==> src/rtl/rdcntrl_mwin.sv <==
// rdcntrl_mwin: windowed match/no-match readout controller with descriptor and L1A-number FIFOs
module rdcntrl_mwin #(
    parameter int TMR    = 0,
    parameter int NBLK_W = 4,
    parameter int MAXWIN = 4,
    parameter int FDEPTH = 8,
    parameter int L1AN_W = 6,
    localparam int WS    = $clog2(MAXWIN + 1)
) (
    input  logic              CLK,
    input  logic              RST,
    input  logic              PBEND,
    input  logic [NBLK_W-1:0] BLKIN,
    input  logic              MATCH,
    input  logic              NO_MATCH,
    input  logic              L1A,
    input  logic              GMATCH,
    input  logic [WS-1:0]     WIN_SEL,
    input  logic              RD_ACK,
    output logic              DAV,
    output logic [NBLK_W-1:0] BLKOUT,
    output logic [WS-1:0]     MCNT,
    output logic [L1AN_W-1:0] L1ANUM,
    output logic              NOL1A_MATCH,
    output logic              TEMPTY,
    output logic              FULL,
    output logic              OVF
);
    localparam int HW = (MAXWIN > 1) ? MAXWIN - 1 : 1;
    localparam int AW = $clog2(FDEPTH);
    localparam int CW = AW + 1;
    localparam int DW = NBLK_W + WS;
    localparam logic [0:0] IDLE = 1'b0;
    localparam logic [0:0] PRES = 1'b1;

    logic              cur_m, cur_n;
    logic [HW-1:0]     hv, hm, hn;
    logic [NBLK_W-1:0] hb [HW];
    logic [MAXWIN-1:0] sv, sm, sn;
    logic [NBLK_W-1:0] sb [MAXWIN];
    logic [WS-1:0]     w, cnt, e_cnt;
    logic              keep, anyn, selv, e_push, e_nom;
    logic [NBLK_W-1:0] selb, e_blk;
    logic [L1AN_W-1:0] l1a_cnt;

    logic [DW-1:0]     d_mem [FDEPTH];
    logic [AW-1:0]     d_wp, d_rp;
    logic [CW-1:0]     d_n, d_nx;
    logic              d_wr, d_ovf;
    logic [L1AN_W-1:0] l_mem [FDEPTH];
    logic [AW-1:0]     l_wp, l_rp;
    logic [CW-1:0]     l_n, l_nx;
    logic              l_wr, l_ovf, l_empty, l_full;

    logic [0:0]        st, st_a, st_nx;
    logic              pop;

    assign w = (WIN_SEL == '0 || WIN_SEL > WS'(MAXWIN)) ? WS'(MAXWIN) : WIN_SEL;

    // post-shift history view and window evaluation over slots 1..W
    always_comb begin
        sv = '0;
        sm = '0;
        sn = '0;
        sv[0] = 1'b1;
        sb[0] = BLKIN;
        sm[0] = cur_m | MATCH;
        sn[0] = cur_n | NO_MATCH;
        for (int k = 1; k < MAXWIN; k++) begin
            sv[k] = hv[k-1];
            sm[k] = hm[k-1];
            sn[k] = hn[k-1];
            sb[k] = hb[k-1];
        end
        keep = 1'b0;
        anyn = 1'b0;
        cnt  = '0;
        selv = 1'b0;
        selb = '0;
        for (int k = 0; k < MAXWIN; k++) begin
            if (WS'(k + 1) <= w) begin
                keep = keep | sm[k];
                anyn = anyn | sn[k];
                cnt  = cnt + WS'(sm[k]);
            end
            if (WS'(k + 1) == w) begin
                selv = sv[k];
                selb = sb[k];
            end
        end
    end

    // sticky per-block flags and block history shift on PBEND
    always_ff @(posedge CLK) begin
        if (!RST) begin
            cur_m <= 1'b0;
            cur_n <= 1'b0;
            hv    <= '0;
            hm    <= '0;
            hn    <= '0;
            for (int k = 0; k < HW; k++) hb[k] <= '0;
        end else begin
            cur_m <= ~PBEND & (cur_m | MATCH);
            cur_n <= ~PBEND & (cur_n | NO_MATCH);
            if (PBEND) begin
                hv <= sv[HW-1:0];
                hm <= sm[HW-1:0];
                hn <= sn[HW-1:0];
                for (int k = 0; k < HW; k++) hb[k] <= sb[k];
            end
        end
    end

    // registered evaluation result, acted on one cycle later
    always_ff @(posedge CLK) begin
        if (!RST) begin
            e_push      <= 1'b0;
            e_nom       <= 1'b0;
            e_blk       <= '0;
            e_cnt       <= '0;
            NOL1A_MATCH <= 1'b0;
            l1a_cnt     <= '0;
        end else begin
            e_push      <= PBEND & selv & keep;
            e_nom       <= PBEND & selv & ~keep & anyn;
            e_blk       <= selb;
            e_cnt       <= cnt;
            NOL1A_MATCH <= e_nom;
            l1a_cnt     <= l1a_cnt + L1AN_W'(L1A);
        end
    end

    assign d_wr  = e_push & (~FULL | pop);
    assign d_ovf = e_push & FULL & ~pop;
    assign d_nx  = d_n + CW'(d_wr) - CW'(pop);
    assign l_wr  = GMATCH & (~l_full | pop);
    assign l_ovf = GMATCH & l_full & ~pop;
    assign l_nx  = l_n + CW'(l_wr) - CW'(pop);

    // FIFO storage, no reset needed since pointers gate every read
    always_ff @(posedge CLK) begin
        if (d_wr) d_mem[d_wp] <= {e_blk, e_cnt};
        if (l_wr) l_mem[l_wp] <= l1a_cnt;
    end

    // FIFO pointers, occupancy and registered flags
    always_ff @(posedge CLK) begin
        if (!RST) begin
            d_wp    <= '0;
            d_rp    <= '0;
            d_n     <= '0;
            TEMPTY  <= 1'b1;
            FULL    <= 1'b0;
            l_wp    <= '0;
            l_rp    <= '0;
            l_n     <= '0;
            l_empty <= 1'b1;
            l_full  <= 1'b0;
        end else begin
            d_wp    <= d_wp + AW'(d_wr);
            d_rp    <= d_rp + AW'(pop);
            d_n     <= d_nx;
            TEMPTY  <= d_nx == '0;
            FULL    <= d_nx == CW'(FDEPTH);
            l_wp    <= l_wp + AW'(l_wr);
            l_rp    <= l_rp + AW'(pop);
            l_n     <= l_nx;
            l_empty <= l_nx == '0;
            l_full  <= l_nx == CW'(FDEPTH);
        end
    end

    assign pop   = (st == IDLE) & ~TEMPTY & ~l_empty;
    assign st_nx = pop ? PRES : (st == PRES && RD_ACK) ? IDLE : st;
    assign DAV   = st == PRES;

    // readout FSM state register
    always_ff @(posedge CLK) begin
        if (!RST) st_a <= IDLE;
        else      st_a <= st_nx;
    end

    generate
        if (TMR != 0) begin : g_tmr
            logic [0:0] st_b, st_c;
            // redundant copies of the FSM state, majority-voted
            always_ff @(posedge CLK) begin
                if (!RST) begin
                    st_b <= IDLE;
                    st_c <= IDLE;
                end else begin
                    st_b <= st_nx;
                    st_c <= st_nx;
                end
            end
            assign st = (st_a & st_b) | (st_a & st_c) | (st_b & st_c);
        end else begin : g_single
            assign st = st_a;
        end
    endgenerate

    // presented record and sticky overflow
    always_ff @(posedge CLK) begin
        if (!RST) begin
            BLKOUT <= '0;
            MCNT   <= '0;
            L1ANUM <= '0;
            OVF    <= 1'b0;
        end else begin
            if (pop) begin
                {BLKOUT, MCNT} <= d_mem[d_rp];
                L1ANUM         <= l_mem[l_rp];
            end
            OVF <= OVF | d_ovf | l_ovf;
        end
    end
endmodule
==> config.mk <==
export PLATFORM = ihp-sg13g2
export DESIGN_NAME = rdcntrl_mwin
export DESIGN_NICKNAME = d
export VERILOG_FILES = /design/src/rtl/rdcntrl_mwin.sv
export SDC_FILE = /design/constraint.sdc
export NUM_CORES = 1
export LEC_CHECK = 0
export BUFFER_PORTS_ARGS = -buffer_cell sg13g2_buf_1
export CELL_PAD_IN_SITES_DETAIL_PLACEMENT = 0
export CELL_PAD_IN_SITES_GLOBAL_PLACEMENT = 2
export CORE_MARGIN = 17
export CORE_UTILIZATION = 35
export DETAILED_ROUTE_END_ITERATION = 8
export PLACE_DENSITY_LB_ADDON = 0.1
export SLEW_MARGIN = 20
export SYNTH_ARGS = -nofsm -noshare
export SYNTH_HDL_FRONTEND = slang
export SYNTH_SLANG_ARGS = --single-unit
==> constraint.sdc <==
create_clock -name CLK -period 1.2 [get_ports CLK]
set_input_delay 0.18 -clock CLK [delete_from_list [all_inputs] [get_ports CLK]]
set_output_delay 0.18 -clock CLK [all_outputs]
set_load 0.01 [all_outputs]
* Yosys cells after proc, flatten, opt, wreduce, memory -nomap -nowiden
Memories as Yosys holds them, arrays and structs flattened. A register that Yosys moved wholly into a read port is not among the register bits.
Cells that the tools add are included.
Widths: inputs -> output; s select.
** Storage, ports and cells
- Output and inout bits :: 18
- Register bits :: 53
- Memories :: 3
- Bits in writable memories :: 116
** Cells by class
- Bitwise logic cells :: 37
- Equal/unequal tests :: 6
- $lt $le $gt $ge :: 5
- $add $sub $neg :: 12
- Reduce and logical (&&, ||, !) cells :: 8
- Multiplexer cells :: 34
** Memory list
- d_mem :: depth 8, width 7, read ports 1, clocked after Yosys merged registers in 1, wr ports 1, RTL line 46 : logic [DW-1:0] d_mem [FDEPTH];
- l_mem :: depth 8, width 6, read ports 1, clocked after Yosys merged registers in 1, wr ports 1, RTL line 50 : logic [L1AN_W-1:0] l_mem [FDEPTH];
- hb :: depth 3, width 4, read ports 3, clocked after Yosys merged registers in 0, wr ports 3, RTL line 38 : logic [NBLK_W-1:0] hb [HW];
** Operators by type and width (number)
- $mux 4 :: 7
- $mux 1 :: 23
- $add 3x1->3 :: 6
- $or 1x1->1 :: 15
- $and 1x1->1 :: 14
- $mux 3 :: 3
- $add 4x1->4 :: 2
- $eq 4x4->1 const B :: 2
- $logic_not 4->1 :: 2
- $not 1->1 :: 8
- $sub 4x1->4 :: 2
- $add 6x1->6 :: 1
- $eq 2x3->1 const A :: 2
- $le 2x3->1 const A :: 2
- $eq 1x3->1 const A :: 1
- $eq 3x3->1 const A :: 1
- $gt 3x3->1 const B :: 1
- $le 1x3->1 const A :: 1
- $le 3x3->1 const A :: 1
- $logic_not 3->1 :: 1
- $add 1x1->2 :: 1
- $logic_not 1->1 :: 2
- $mux 2 :: 1
- $reduce_bool 2->1 :: 1
- other kinds (2) :: 2

* Depth between registers and ports, before layout
Gate-level depths: netlist (run 1).
- Word-level depth :: 14
- Mapped depth :: 8
- Mapped depth without buffers :: 5

* Worst setup path before layout (run 1)
OpenSTA, ideal clock, no wires.
- Kind :: register -> register
- From :: register st_a (netlist: DAV)
- To :: memory l_mem[6][4]
- Data arrival time :: 1093 ps
- Library setup time :: 122 ps
- Stages on the path, launching flop included :: 8
- Path slack :: -15 ps
- Clock period less this slack :: 1215 ps
- Cell sequence :: dfrbpq_1 > or3_1 > buf_4 > a21oi_2 > nor2b_2 > and3_1 > buf_8 > mux2_1
** Between the ends
- Cells in the longest elaborated chain, start to end :: 7
** RTL lines
- start, declared :: RTL line 55 : logic [0:0] st, st_a, st_nx;
- start signal, assigned :: RTL line 180 : else st_a <= st_nx;
- $not 1->1 :: RTL line 173 : assign pop = (st == IDLE) & ~TEMPTY & ~l_empty;
- $and 1x1->1 (2 in series) :: RTL line 173
- $or 1x1->1 :: RTL line 136 : assign l_wr = GMATCH & (~l_full | pop);
- $and 1x1->1 :: RTL line 136
- $mux 1 :: RTL line 143 : if (l_wr) l_mem[l_wp] <= l1a_cnt;
- $mux 1 (not written as such) :: RTL line 143
- end, declared :: RTL line 50
No other way between the ends.

* Worst setup path after layout (run 1)
- From :: register st_a (netlist: DAV)
- To :: memory d_mem[6][6] (netlist name)
** Between the ends
- Cells in the longest elaborated chain, start to end :: 7
** RTL lines
- $not 1->1 :: RTL line 173
- $and 1x1->1 (2 in series) :: RTL line 173
- $or 1x1->1 :: RTL line 133 : assign d_wr = e_push & (~FULL | pop);
- $and 1x1->1 :: RTL line 133
- $mux 1 :: RTL line 142 : if (d_wr) d_mem[d_wp] <= {e_blk, e_cnt};
- $mux 1 (not written as such) :: RTL line 142
- end, declared :: RTL line 46
No other way between the ends.

==> impl_metrics.py, run 1 <==
metrics = {
    "clock_tree": {
        "cts.root.buffer_cell": "sg13g2_buf_8",
        "clock_buffers_created_by_tritoncts": 49,
        "clock_tree_sinks": 182,
        "clk-insertion-delay-late_ns": 0.37,
        "cts_tree": "built",
        "cts-htree-levels": 5,
        "cts_max_path_buffers": 3,
        "worst_setup_hold_path_clk_slew_ns": 0.03,
    },
    "logic_synthesis": {
        "portion_of_the_post_synthesis_area_used_by_sequential_elements_pct": 58.1,
        "post_synthesis_average_cell_area_um2": 22.1,
        "yosys-top-cells-area": "sg13g2_dfrbpq_1 58%, sg13g2_mux2_1 13%, sg13g2_mux4_1 6.5%",
        "synth_top_cell_area_share_pct": 58.1,
        "post_synth_instance_area_um2": 15300,
        "ys_ff_latch": 182,
        "synthesis.instances": 693,
        "synth_area_leader_cell": "sg13g2_dfrbpq_1",
        "yosysWarnings": 1,
        "synth_cell_types": 31,
    },
    "worst_hold_path": {
        "min_delay_path_depth": 3,
        "min-delay-start": "RD_ACK",
        "timing.hold.worst.class": "primary input to flop",
    },
    "worst_setup_path": {
        "critical_path.endpoint_type": "flop",
        "timing_worst_setup_path_type": "flop to flop",
        "timing.critical_path.arrival_ns": 1.44,
        "buffers_inverters_on_critical_path": 1,
        "critPathTopFamily": "simple AND/OR/NAND/NOR gates",
        "worstPathCellList": "or3_1, a21oi_2, nor2b_2, and3_1, buf_8, mux2_1",
        "r2r_start": "DAV",
        "worstPathRequired_ns": 1.45,
        "cp_max_fo": 7,
        "worst-r2r-cell-count": 6,
        "startpoint_type": "flop",
        "worst-path-stages": 6,
        "critPathMaxStageDelay_ns": 0.19,
        "critical_path_origin": "DAV",
        "critical_path.slowest_cell": "sg13g2_or3_1",
    },
    "final_layout": {
        "n_antenna_cell": 0,
        "design.final.nets": 999,
        "finish.instance_area_um2": 18900,
        "synthToLayoutAreaGrowth_pct": 23.3,
        "drive_above_1_share_pct": 10.3,
    },
    "placed_design": {
        "io_buffer_count": 32,
        "place_ws_ns": -0.0470,
        "total_cell_area_at_the_placement_stage_um2": 17200,
        "place.detailed.hpwl_um": 18600,
        "globalplace.congestion": 0.468,
    },
    "die": {
        "tapCellCount": 0,
        "floorplan.die.width_um": 243,
        "floorplan_die_area_um2": 59300,
        "die_height_um": 243,
        "floorplan.io_pins": 33,
        "initial_core_util_pct": 36.0,
        "floorplan.core_area_um2": 42600,
        "floorplan.rows": 54,
    },
    "sta": {
        "timing.slew.headroom_pct": 88.7,
        "finalHoldViolCount": 0,
        "period_share_pct": 98.8,
        "setup_slack_of_the_critical_path_after_layout_ns": 0.0146,
        "worst_clock_skew_ns": 0.00481,
        "fin_crit_ns": 1.19,
        "maxSlewViolCount": 0,
        "tightest_slew_ns": 0.283,
        "setup_viol": 0,
        "pins_over_their_fanout_limit": 1,
        "fmax_mhz": 844,
        "grt_setup_unrepaired": "true",
    },
    "grt": {
        "grt_remaining_overflow": 0,
        "groute.usage.overall_pct": 5.84,
        "pin_count_of_the_biggest_net_entering_global_routing": 17,
        "antenna_violations_before_repair": 0,
        "vias_in_the_first_global_route": 5980,
        "grt_pass1_wl_um": 40000,
    },
    "detailed_routing": {
        "detail_route.iter0.violations": 177,
        "finalWirelength_um": 25200,
        "route.antenna.remaining_nets": 0,
        "avgViaCountPerCell": 5.44,
        "post-route-drc-count": 0,
        "drt-wirelength-per-cell_um": 25.4,
        "dr.pass1.iters": 4,
        "detailroute.via_count": 5398,
    },
    "power_and_ir_drop": {
        "finalPower_w": 0.0160,
        "power.static_leakage_nw": 1590,
        "power.density_cell_area_nw_per_um2": 843,
        "ir_worst_vdd_v": 0.00990,
    },
    "status": {
        "outcome": "complete, but fails checks",
        "violations": "fanout limit",
    },
    "flow_run": {
        "drv_cap": 0,
    },
}
[kinds of logic (layout without fill, tap and decap cells)]
| family | Yosys count | in the layout | synth area share, % |
|---|---|---|---|
| simple gates | 170 | 170 | 9.35 |
| buf+inv | 74 | 193 | 4.13 |
| xor+xnor | 30 | 30 | 2.84 |
| other cells | 1 | 182 | 0.0473 |
| compound gates | 101 | 101 | 6.22 |
| mux | 135 | 135 | 19.3 |
| flops | 182 | 182 | 58.1 |
[worst reg2reg max path: cells and delay by family, from the launching register on]
kind	cells	stage delay [ns]
DFF	1	0.18
buffers and inverters	1	0.10
muxes	1	0.15
AOI/OAI and AO/OA	1	0.14
and+or+nand+nor	3	0.51
[area by class of cell]
class,count,area [µm²]
Sequential cell,182,8920
Clock inverter,10,54.4
Tie cell,182,1320
Clock buffer,50,1510
Timing Repair Buffer,123,1210
Fill cell,2495,23700
Inverter,10,54.4
Multi-Input combinational cell,436,5860
[layer usage]
metal / wire (µm) / vias up / part of all wire [%] / track usage (%)
Metal1: - / 2984 / - / -
Metal2: 13300 / 2397 / 53 / 13.6
Metal3: 11900 / 17 / 47 / 10.1
Metal4: 46 / 0 / 0.18 / 0
Metal5: 0 / - / 0 / 0
[cell usage after synthesis]
master,instances
sg13g2_and3_1,4
sg13g2_dfrbpq_1,182
sg13g2_mux4_1,26
sg13g2_xnor2_1,16
sg13g2_nor2b_2,2
sg13g2_xor2_1,14
sg13g2_buf_4,9
sg13g2_or3_1,1
sg13g2_buf_8,2
sg13g2_or2_1,2
sg13g2_a221oi_1,4
sg13g2_tiehi,1
sg13g2_nor4_1,4
sg13g2_o21ai_1,39
sg13g2_nand2_1,53
sg13g2_nand3_1,9
sg13g2_nand3b_1,8
sg13g2_buf_2,9
sg13g2_buf_1,44
sg13g2_nand2_2,4
sg13g2_nor3_1,9
sg13g2_mux2_1,109
sg13g2_a22oi_1,1
sg13g2_a21oi_2,2
sg13g2_and2_1,4
sg13g2_nor2_1,44
sg13g2_nor2b_1,19
sg13g2_a21o_1,1
sg13g2_inv_1,10
sg13g2_a21oi_1,54
sg13g2_nand2b_1,7
[cells in the final DEF, fill, tap and decap left out]
| cell | Yosys | final |
|---|---|---|
| sg13g2_nor3_2 | 0 | 5 |
| sg13g2_nor2b_2 | 2 | 2 |
| sg13g2_and3_2 | 0 | 1 |
| sg13g2_buf_4 | 9 | 9 |
| sg13g2_a21oi_1 | 54 | 52 |
| sg13g2_nor2_1 | 44 | 44 |
| sg13g2_nor4_1 | 4 | 3 |
| sg13g2_a21oi_2 | 2 | 4 |
| sg13g2_a21o_1 | 1 | 1 |
| sg13g2_and2_2 | 0 | 1 |
| sg13g2_buf_1 | 44 | 89 |
| sg13g2_inv_1 | 10 | 20 |
| sg13g2_nand2b_1 | 7 | 7 |
| sg13g2_and2_1 | 4 | 3 |
| sg13g2_mux4_1 | 26 | 26 |
| sg13g2_and3_1 | 4 | 3 |
| sg13g2_dlygate4sd3_1 | 0 | 4 |
| sg13g2_nor4_2 | 0 | 1 |
| sg13g2_nand3_1 | 9 | 9 |
| sg13g2_nand2_2 | 4 | 6 |
| sg13g2_nor3_1 | 9 | 4 |
| sg13g2_buf_2 | 9 | 10 |
| sg13g2_tiehi | 1 | 182 |
| sg13g2_dfrbpq_2 | 0 | 1 |
| sg13g2_buf_16 | 0 | 16 |
| sg13g2_or2_1 | 2 | 1 |
| sg13g2_xnor2_1 | 16 | 16 |
| sg13g2_a221oi_1 | 4 | 4 |
| sg13g2_nand2_1 | 53 | 51 |
| sg13g2_or3_1 | 1 | 1 |
| sg13g2_or2_2 | 0 | 1 |
| sg13g2_o21ai_1 | 39 | 39 |
| sg13g2_a22oi_1 | 1 | 1 |
| sg13g2_buf_8 | 2 | 45 |
| sg13g2_nand3b_1 | 8 | 8 |
| sg13g2_mux2_1 | 109 | 109 |
| sg13g2_xor2_1 | 14 | 14 |
| sg13g2_dfrbpq_1 | 182 | 181 |
| sg13g2_nor2b_1 | 19 | 19 |
[repair_timing]
action | 4_1_cts | 5_1_grt
hold buffers | 4 | 0
gates resized for setup | 6 | 14
endpoints found under the hold margin | 4 | 0
pin swaps | 3 | 2
setup endpoints to repair | 35 | 79
gates cloned | 0 | 0
setup buffers | 1 | 2
[metrics by stage]
stage                     TNS (ns)  hold slack [ns]  std cells  utilization [%]
after floorplan                  0            0.249        874                -
after global placement     -0.0883            0.295        926             40.3
after detailed placement    -0.446            0.291        926             40.3
after CTS                  -0.0136           0.0102        991             44.2
after global routing         -2.19          0.00338        993             44.4
final                            0           0.0264        993             44.4
[final timing paths]
kind / end / slack, ns
setup / recovery: d_mem[6][6] / 0.01
hold / removal: DAV / 0.03
setup reg to reg: d_mem[6][6] / 0.01
hold reg to reg: NOL1A_MATCH / 0.29
[registers in the layout, summed over array words and instances (netlist names), 4 cells and up]
register  count
d_mem        56
l_mem        48
hb           12
L1ANUM        6
l1a_cnt       6
BLKOUT        4
d_n           4
e_blk         4
l_n           4
[where the power goes]
| part | total (W) | switching, W | internal, W |
|---|---|---|---|
| logic | 0.00115 | 0.000585 | 0.000563 |
| clock network | 0.00592 | 0.00193 | 0.00399 |
| registers | 0.00889 | 0.000184 | 0.00871 |
(Power assumes the default switching activity.)
==> run 2, diff against run 1 <==
==> constraint.sdc (replaced) <==
create_clock -name CLK -period 1.3 [get_ports CLK]
set_input_delay 0.195 -clock CLK [delete_from_list [all_inputs] [get_ports CLK]]
set_output_delay 0.195 -clock CLK [all_outputs]
set_load 0.01 [all_outputs]
==> impl_metrics.py, run 2 (synthesized netlist as in run 1, its figures left out) <==
metrics = {
    "final_layout": {
        "finish.instance_area_um2": 18600,
        "largest-register": "d_mem",
        "final_util_pct": 43.6,
        "largest_reg_flops": 56,
        "final_cell_mix": "182 x sg13g2_dfrbpq_1, 182 x sg13g2_tiehi, 109 x sg13g2_mux2_1",
        "final-instance-count-excl-fill": 973,
        "synthToLayoutAreaGrowth_pct": 21.1,
        "fillerInstances": 2491,
        "drive_above_1_share_pct": 9.04,
        "seqCellArea_um2": 8920,
        "reg.largest.list": "d_mem: 56 flops, l_mem: 48 flops, hb: 12 flops",
        "n_antenna_cell": 0,
        "multi_input_logic_area_um2": 5800,
        "design.final.nets": 980,
    },
    "clock_tree": {
        "clk-insertion-delay-late_ns": 0.37,
        "cts.root.buffer_cell": "sg13g2_buf_8",
        "cts-htree-levels": 5,
        "clock_buffers_created_by_tritoncts": 49,
        "cts_tree": "built",
        "worst_setup_hold_path_clk_slew_ns": 0.03,
        "cts_max_path_buffers": 3,
        "clock_tree_sinks": 182,
    },
    "detailed_routing": {
        "post-route-drc-count": 0,
        "detail_route.iter0.violations": 229,
        "finalWirelength_um": 24500,
        "dr.pass1.iters": 4,
        "route.antenna.remaining_nets": 0,
        "avgViaCountPerCell": 5.43,
        "detailroute.via_count": 5288,
        "drt-wirelength-per-cell_um": 25.2,
    },
    "grt": {
        "grt_remaining_overflow": 0,
        "pin_count_of_the_biggest_net_entering_global_routing": 17,
        "antenna_violations_before_repair": 0,
        "vias_in_the_first_global_route": 5824,
        "grt_pass1_wl_um": 38800,
        "groute.usage.overall_pct": 5.66,
    },
    "placed_design": {
        "dp.cells": 908,
        "place.detailed.hpwl_um": 18200,
        "io_buffer_count": 32,
        "globalplace.congestion": 0.474,
        "total_cell_area_at_the_placement_stage_um2": 16900,
    },
    "power_and_ir_drop": {
        "finalPower_w": 0.0147,
        "ir_worst_vdd_v": 0.00832,
        "power.static_leakage_nw": 1610,
        "power.density_cell_area_nw_per_um2": 790,
    },
    "sta": {
        "worst_clock_skew_ns": 0.00557,
        "grt_setup_unrepaired": "false",
        "setup_viol": 0,
        "maxSlewViolCount": 0,
        "period_share_pct": 93.2,
        "fmax_mhz": 826,
        "timing.slew.headroom_pct": 87.4,
        "pins_over_their_fanout_limit": 1,
        "finalHoldViolCount": 0,
        "tightest_slew_ns": 0.316,
        "fin_crit_ns": 1.21,
    },
    "worst_setup_path": {
        "timing.critical_path.arrival_ns": 1.46,
        "timing_worst_setup_path_type": "flop to flop",
        "cp_max_fo": 7,
        "critical_path.endpoint_type": "flop",
        "worst-r2r-cell-count": 6,
        "startpoint_type": "flop",
        "worstPathRequired_ns": 1.55,
    },
    "die": {
        "die_height_um": 243,
        "initial_core_util_pct": 36.0,
        "floorplan_die_area_um2": 59300,
        "floorplan.die.width_um": 243,
        "tapCellCount": 0,
        "floorplan.rows": 54,
        "floorplan.core_area_um2": 42600,
        "floorplan.io_pins": 33,
    },
    "flow_run": {
        "drv_cap": 0,
    },
    "worst_hold_path": {
        "timing.hold.worst.class": "primary input to flop",
        "min_delay_path_depth": 3,
    },
    "status": {
        "violations": "fanout limit",
        "outcome": "complete, but fails checks",
    },
}
## run 2: cell count changes in the layout (fill, tap and decap cells not counted), sizes merged
cell / delta
dlygate4sd3: -2
buf: -18
## run 2: layout make-up
cell class | count | area share, %
Tie cell | 182 | 7.11
Inverter | 10 | 0.293
Clock buffer | 49 | 8.09
Multi-Input combinational cell | 436 | 31.2
Clock inverter | 10 | 0.293
Sequential cell | 182 | 48.0
Timing Repair Buffer | 104 | 5.01
## run 2: per-stage QoR
stage	setup WS (ns)	hold slack [ns]	TNS, ns
after floorplan	0.0846	0.249	0
after global placement	0.00472	0.295	0
after detailed placement	-0.00168	0.291	-0.00168
after CTS	0.0531	0.00302	0
after global routing	0.00957	0.0132	0
final	0.0889	0.0268	0
## run 2: path summary, 6_finish.rpt
path / startpoint / end / slack [ns]
setup / recovery: DAV / d_mem[6][3] / 0.09
hold / removal: BLKIN[3] / hb[0][3] / 0.03
hold reg to reg: e_nom / NOL1A_MATCH / 0.28
setup reg to reg: DAV / d_mem[6][3] / 0.09
## run 2: worst max-delay path: stages, from the launching register on
cell and delay (ns):
sg13g2_dfrbpq_1 0.18, sg13g2_or3_1 0.20, sg13g2_a21oi_2 0.15, sg13g2_nor2b_2 0.16, sg13g2_and3_1 0.15, sg13g2_buf_8 0.09, sg13g2_mux2_1 0.15
## run 2: repair_timing
action,CTS,global route
resized for setup,1,5
endpoints found under the setup margin,2,40
endpoints found under the hold margin,2,0
hold buffers,2,0
pin swaps,0,1
setup buffers,0,4
## run 2: per-layer routing
metal   wire length (µm)  GRT usage, %  vias to the layer above
Metal5                 0             0                        -
Metal4                27             0                        0
Metal3             11700          9.97                       12
Metal2             12800          12.9                     2327
Metal1                 -             -                     2949
## run 2: report_power, final
part,internal [W],switching (W)
Clock,0.00367,0.00178
Sequential,0.00804,0.000179
Combinational,0.000509,0.000502
Total,0.0122,0.00246
==> run 3, diff against run 2 <==
--- a/config.mk
+++ b/config.mk
@@ -5,7 +5,9 @@
 export SDC_FILE = /design/constraint.sdc
 export NUM_CORES = 1
 export LEC_CHECK = 0
+export ABC_AREA = 1
 export BUFFER_PORTS_ARGS = -buffer_cell sg13g2_buf_1
+export CAP_MARGIN = 10
 export CELL_PAD_IN_SITES_DETAIL_PLACEMENT = 0
 export CELL_PAD_IN_SITES_GLOBAL_PLACEMENT = 2
 export CORE_MARGIN = 17
==> impl_metrics.py, run 3 <==
metrics = {
    "status": {
        "outcome": "complete, but fails checks",
        "violations": "fanout limit",
    },
    "die": {
        "tapCellCount": 0,
        "floorplan.die.width_um": 245,
        "floorplan.rows": 55,
        "floorplan_die_area_um2": 59900,
        "initial_core_util_pct": 35.6,
        "floorplan.core_area_um2": 43700,
        "die_height_um": 245,
        "floorplan.io_pins": 33,
    },
    "sta": {
        "timing.slew.headroom_pct": 89.2,
        "pins_over_their_fanout_limit": 1,
        "period_share_pct": 93.5,
        "fmax_mhz": 823,
        "worst_clock_skew_ns": 0.00746,
        "grt_setup_unrepaired": "true",
        "maxSlewViolCount": 0,
        "finalHoldViolCount": 0,
        "fin_crit_ns": 1.21,
        "finalSetupTns_ns": 0,
        "tightest_slew_ns": 0.271,
        "setup_viol": 0,
    },
    "detailed_routing": {
        "avgViaCountPerCell": 5.24,
        "post-route-drc-count": 0,
        "dr.pass1.iters": 4,
        "detail_route.iter0.violations": 269,
        "route.antenna.remaining_nets": 0,
        "drt-wirelength-per-cell_um": 22.1,
        "detailroute.via_count": 6827,
        "finalWirelength_um": 28900,
    },
    "clock_tree": {
        "cts-htree-levels": 5,
        "cts.root.buffer_cell": "sg13g2_buf_8",
        "clock_buffers_created_by_tritoncts": 49,
        "worst_setup_hold_path_clk_slew_ns": 0.03,
        "clock_tree_sinks": 182,
        "cts_max_path_buffers": 3,
        "cts_tree": "built",
        "clk-insertion-delay-late_ns": 0.37,
    },
    "power_and_ir_drop": {
        "power.static_leakage_nw": 1610,
        "ir_worst_vdd_v": 0.0174,
        "p_int_w": 0.0126,
        "power_frac_comb_pct": 11.4,
        "clockPowerShare_pct": 35.2,
        "netSwitchingFraction_pct": 19.4,
        "p_seq_share_pct": 53.4,
        "power.density_cell_area_nw_per_um2": 810,
        "total_switching_power_w": 0.00303,
    },
    "placed_design": {
        "io_buffer_count": 32,
        "place.detailed.hpwl_um": 21300,
        "globalplace.congestion": 0.473,
        "total_cell_area_at_the_placement_stage_um2": 17400,
    },
    "logic_synthesis": {
        "ys_ff_latch": 182,
        "synthesis.instances": 972,
        "yosysWarnings": 1,
        "synthTopCellsByCount": "182 x sg13g2_dfrbpq_1, 157 x sg13g2_nand2_1, 153 x sg13g2_o21ai_1",
        "portion_of_the_post_synthesis_area_used_by_sequential_elements_pct": 57.3,
        "yosys-top-cells-area": "sg13g2_dfrbpq_1 57%, sg13g2_o21ai_1 8.9%, sg13g2_nand2_1 7.3%",
        "synth_cell_types": 28,
        "dominantRegCellSynth": "sg13g2_dfrbpq_1",
        "post_synthesis_average_cell_area_um2": 16.0,
        "synth_top_cell_area_share_pct": 57.3,
        "yosysMostFrequentCell": "sg13g2_dfrbpq_1",
        "post_synth_instance_area_um2": 15500,
        "synth_area_leader_cell": "sg13g2_dfrbpq_1",
    },
    "final_layout": {
        "reg.largest.list": "d_mem: 56 flops, l_mem: 48 flops, hb: 12 flops",
        "largest_reg_flops": 56,
        "finish.instance_area_um2": 19300,
        "drive_above_1_share_pct": 9.82,
        "design.final.nets": 1311,
        "n_antenna_cell": 0,
        "mostFrequentLayoutCell": "sg13g2_tiehi",
        "synthToLayoutAreaGrowth_pct": 23.9,
        "largest-register": "d_mem",
        "fillerInstances": 2713,
        "final_cell_mix": "182 x sg13g2_tiehi, 180 x sg13g2_dfrbpq_1, 156 x sg13g2_nand2_1",
        "final_util_pct": 44.1,
    },
    "worst_setup_path": {
        "timing_worst_setup_path_type": "flop to flop",
        "worst-r2r-cell-count": 8,
        "timing.critical_path.arrival_ns": 1.47,
        "r2r_start": "TEMPTY",
        "critical_path.endpoint_type": "flop",
        "reg2reg_setup_slack_ns": 0.09,
        "startpoint_type": "flop",
        "cp_max_fo": 7,
        "worstPathRequired_ns": 1.55,
        "timing.rr.end": "FULL",
    },
    "worst_hold_path": {
        "min_delay_path_depth": 3,
        "min-delay-start": "L1A",
        "min_delay_worst_endpoint": "l1a_cnt[0]",
        "timing.hold.worst.class": "primary input to flop",
    },
    "grt": {
        "pin_count_of_the_biggest_net_entering_global_routing": 17,
        "grt_remaining_overflow": 0,
        "antenna_violations_before_repair": 0,
        "vias_in_the_first_global_route": 7249,
        "groute.usage.overall_pct": 6.65,
        "grt_pass1_wl_um": 45900,
    },
    "flow_run": {
        "drv_cap": 0,
    },
}
-- run 3: cell count changes after synthesis, moves of 13 or more --
cell,delta
sg13g2_o21ai_1,+114
sg13g2_mux2_1,-109
sg13g2_nand2_1,+104
sg13g2_inv_1,+83
sg13g2_nand3_1,+75
sg13g2_nand2b_1,+47
sg13g2_mux4_1,-26
sg13g2_a21oi_1,+15
sg13g2_nor2b_1,-13
-- run 3: worst max-delay path by stage --
stage	endpoint	slack (ns)	start	cells past startpoint
floorplan	FULL	0.14	DAV	9
global placement	BLKOUT[3]	-0.1	DAV	6
detailed placement	BLKOUT[3]	-0.11	DAV	6
finish	FULL	0.09	TEMPTY	8
CTS	l_mem[2][1]	0.004	DAV	8
global route	TEMPTY	-0.04	TEMPTY	10
-- run 3: per-layer routing --
| metal | wire [µm] | up-vias | global-route usage [%] |
|---|---|---|---|
| Metal4 | 200 | 0 | 0 |
| Metal1 | - | 3807 | - |
| Metal2 | 14100 | 2996 | 14.3 |
| Metal5 | 0 | - | 0 |
| Metal3 | 14600 | 24 | 12.4 |
-- run 3: cell families after synthesis --
family / share of synthesized area [%]
compound gates: 14.0
simple gates: 21.2
other cells: 0.0467
flops: 57.3
buf+inv: 6.45
xor+xnor: 0.934
-- run 3: through the flow --
step / setup slack [ns] / std cells / total power (W) / hold slack, ns
floorplan: 0.141 / 1153 / 0.00965 / 0.241
finish: 0.0850 / 1304 / 0.0156 / 0.0313
detailed placement: -0.115 / 1225 / 0.0101 / 0.258
global placement: -0.0996 / 1225 / 0.0101 / 0.267
CTS: 0.00404 / 1289 / 0.0157 / 0.0112
global route: -0.0429 / 1304 / 0.0163 / 0.0152
-- run 3: power groups by stage --
stage          clock (W)  sequential [W]  combinational [W]
6_report         0.00550         0.00833            0.00178
3_3_place_gp           0         0.00840            0.00172
2_1_floorplan          0         0.00836            0.00129
4_1_cts          0.00561         0.00834            0.00174
5_1_grt          0.00588         0.00837            0.00204
3_5_place_dp           0         0.00841            0.00171
-- run 3: worst max-delay path: stages, from the launching register on --
cell             delay (ns)
sg13g2_dfrbpq_2        0.19
sg13g2_nor2_2          0.08
sg13g2_nand2_2         0.13
sg13g2_o21ai_1         0.08
sg13g2_nand3_1         0.18
sg13g2_xnor2_1         0.16
sg13g2_nor2b_2         0.07
sg13g2_nor2b_2         0.12
sg13g2_nor2b_2         0.10
-- run 3: timing repair --
item / in CTS / in global routing
endpoints found under the setup margin: 12 / 95
pin swaps: 1 / 15
hold endpoints to repair: 4 / 0
resized for setup: 2 / 26
setup buffers: 1 / 15
hold buffers: 4 / 0
-- run 3: cell type report --
cell class | instances | area [µm²] | area share [%]
sequential | 182 | 8920 | 46.3
clock inverter | 10 | 54.4 | 0.282
timing repair buffer | 144 | 1320 | 6.83
multi-input combinational | 642 | 5630 | 29.2
clock buffer | 49 | 1500 | 7.81
inverter | 95 | 521 | 2.70
tie | 182 | 1320 | 6.86
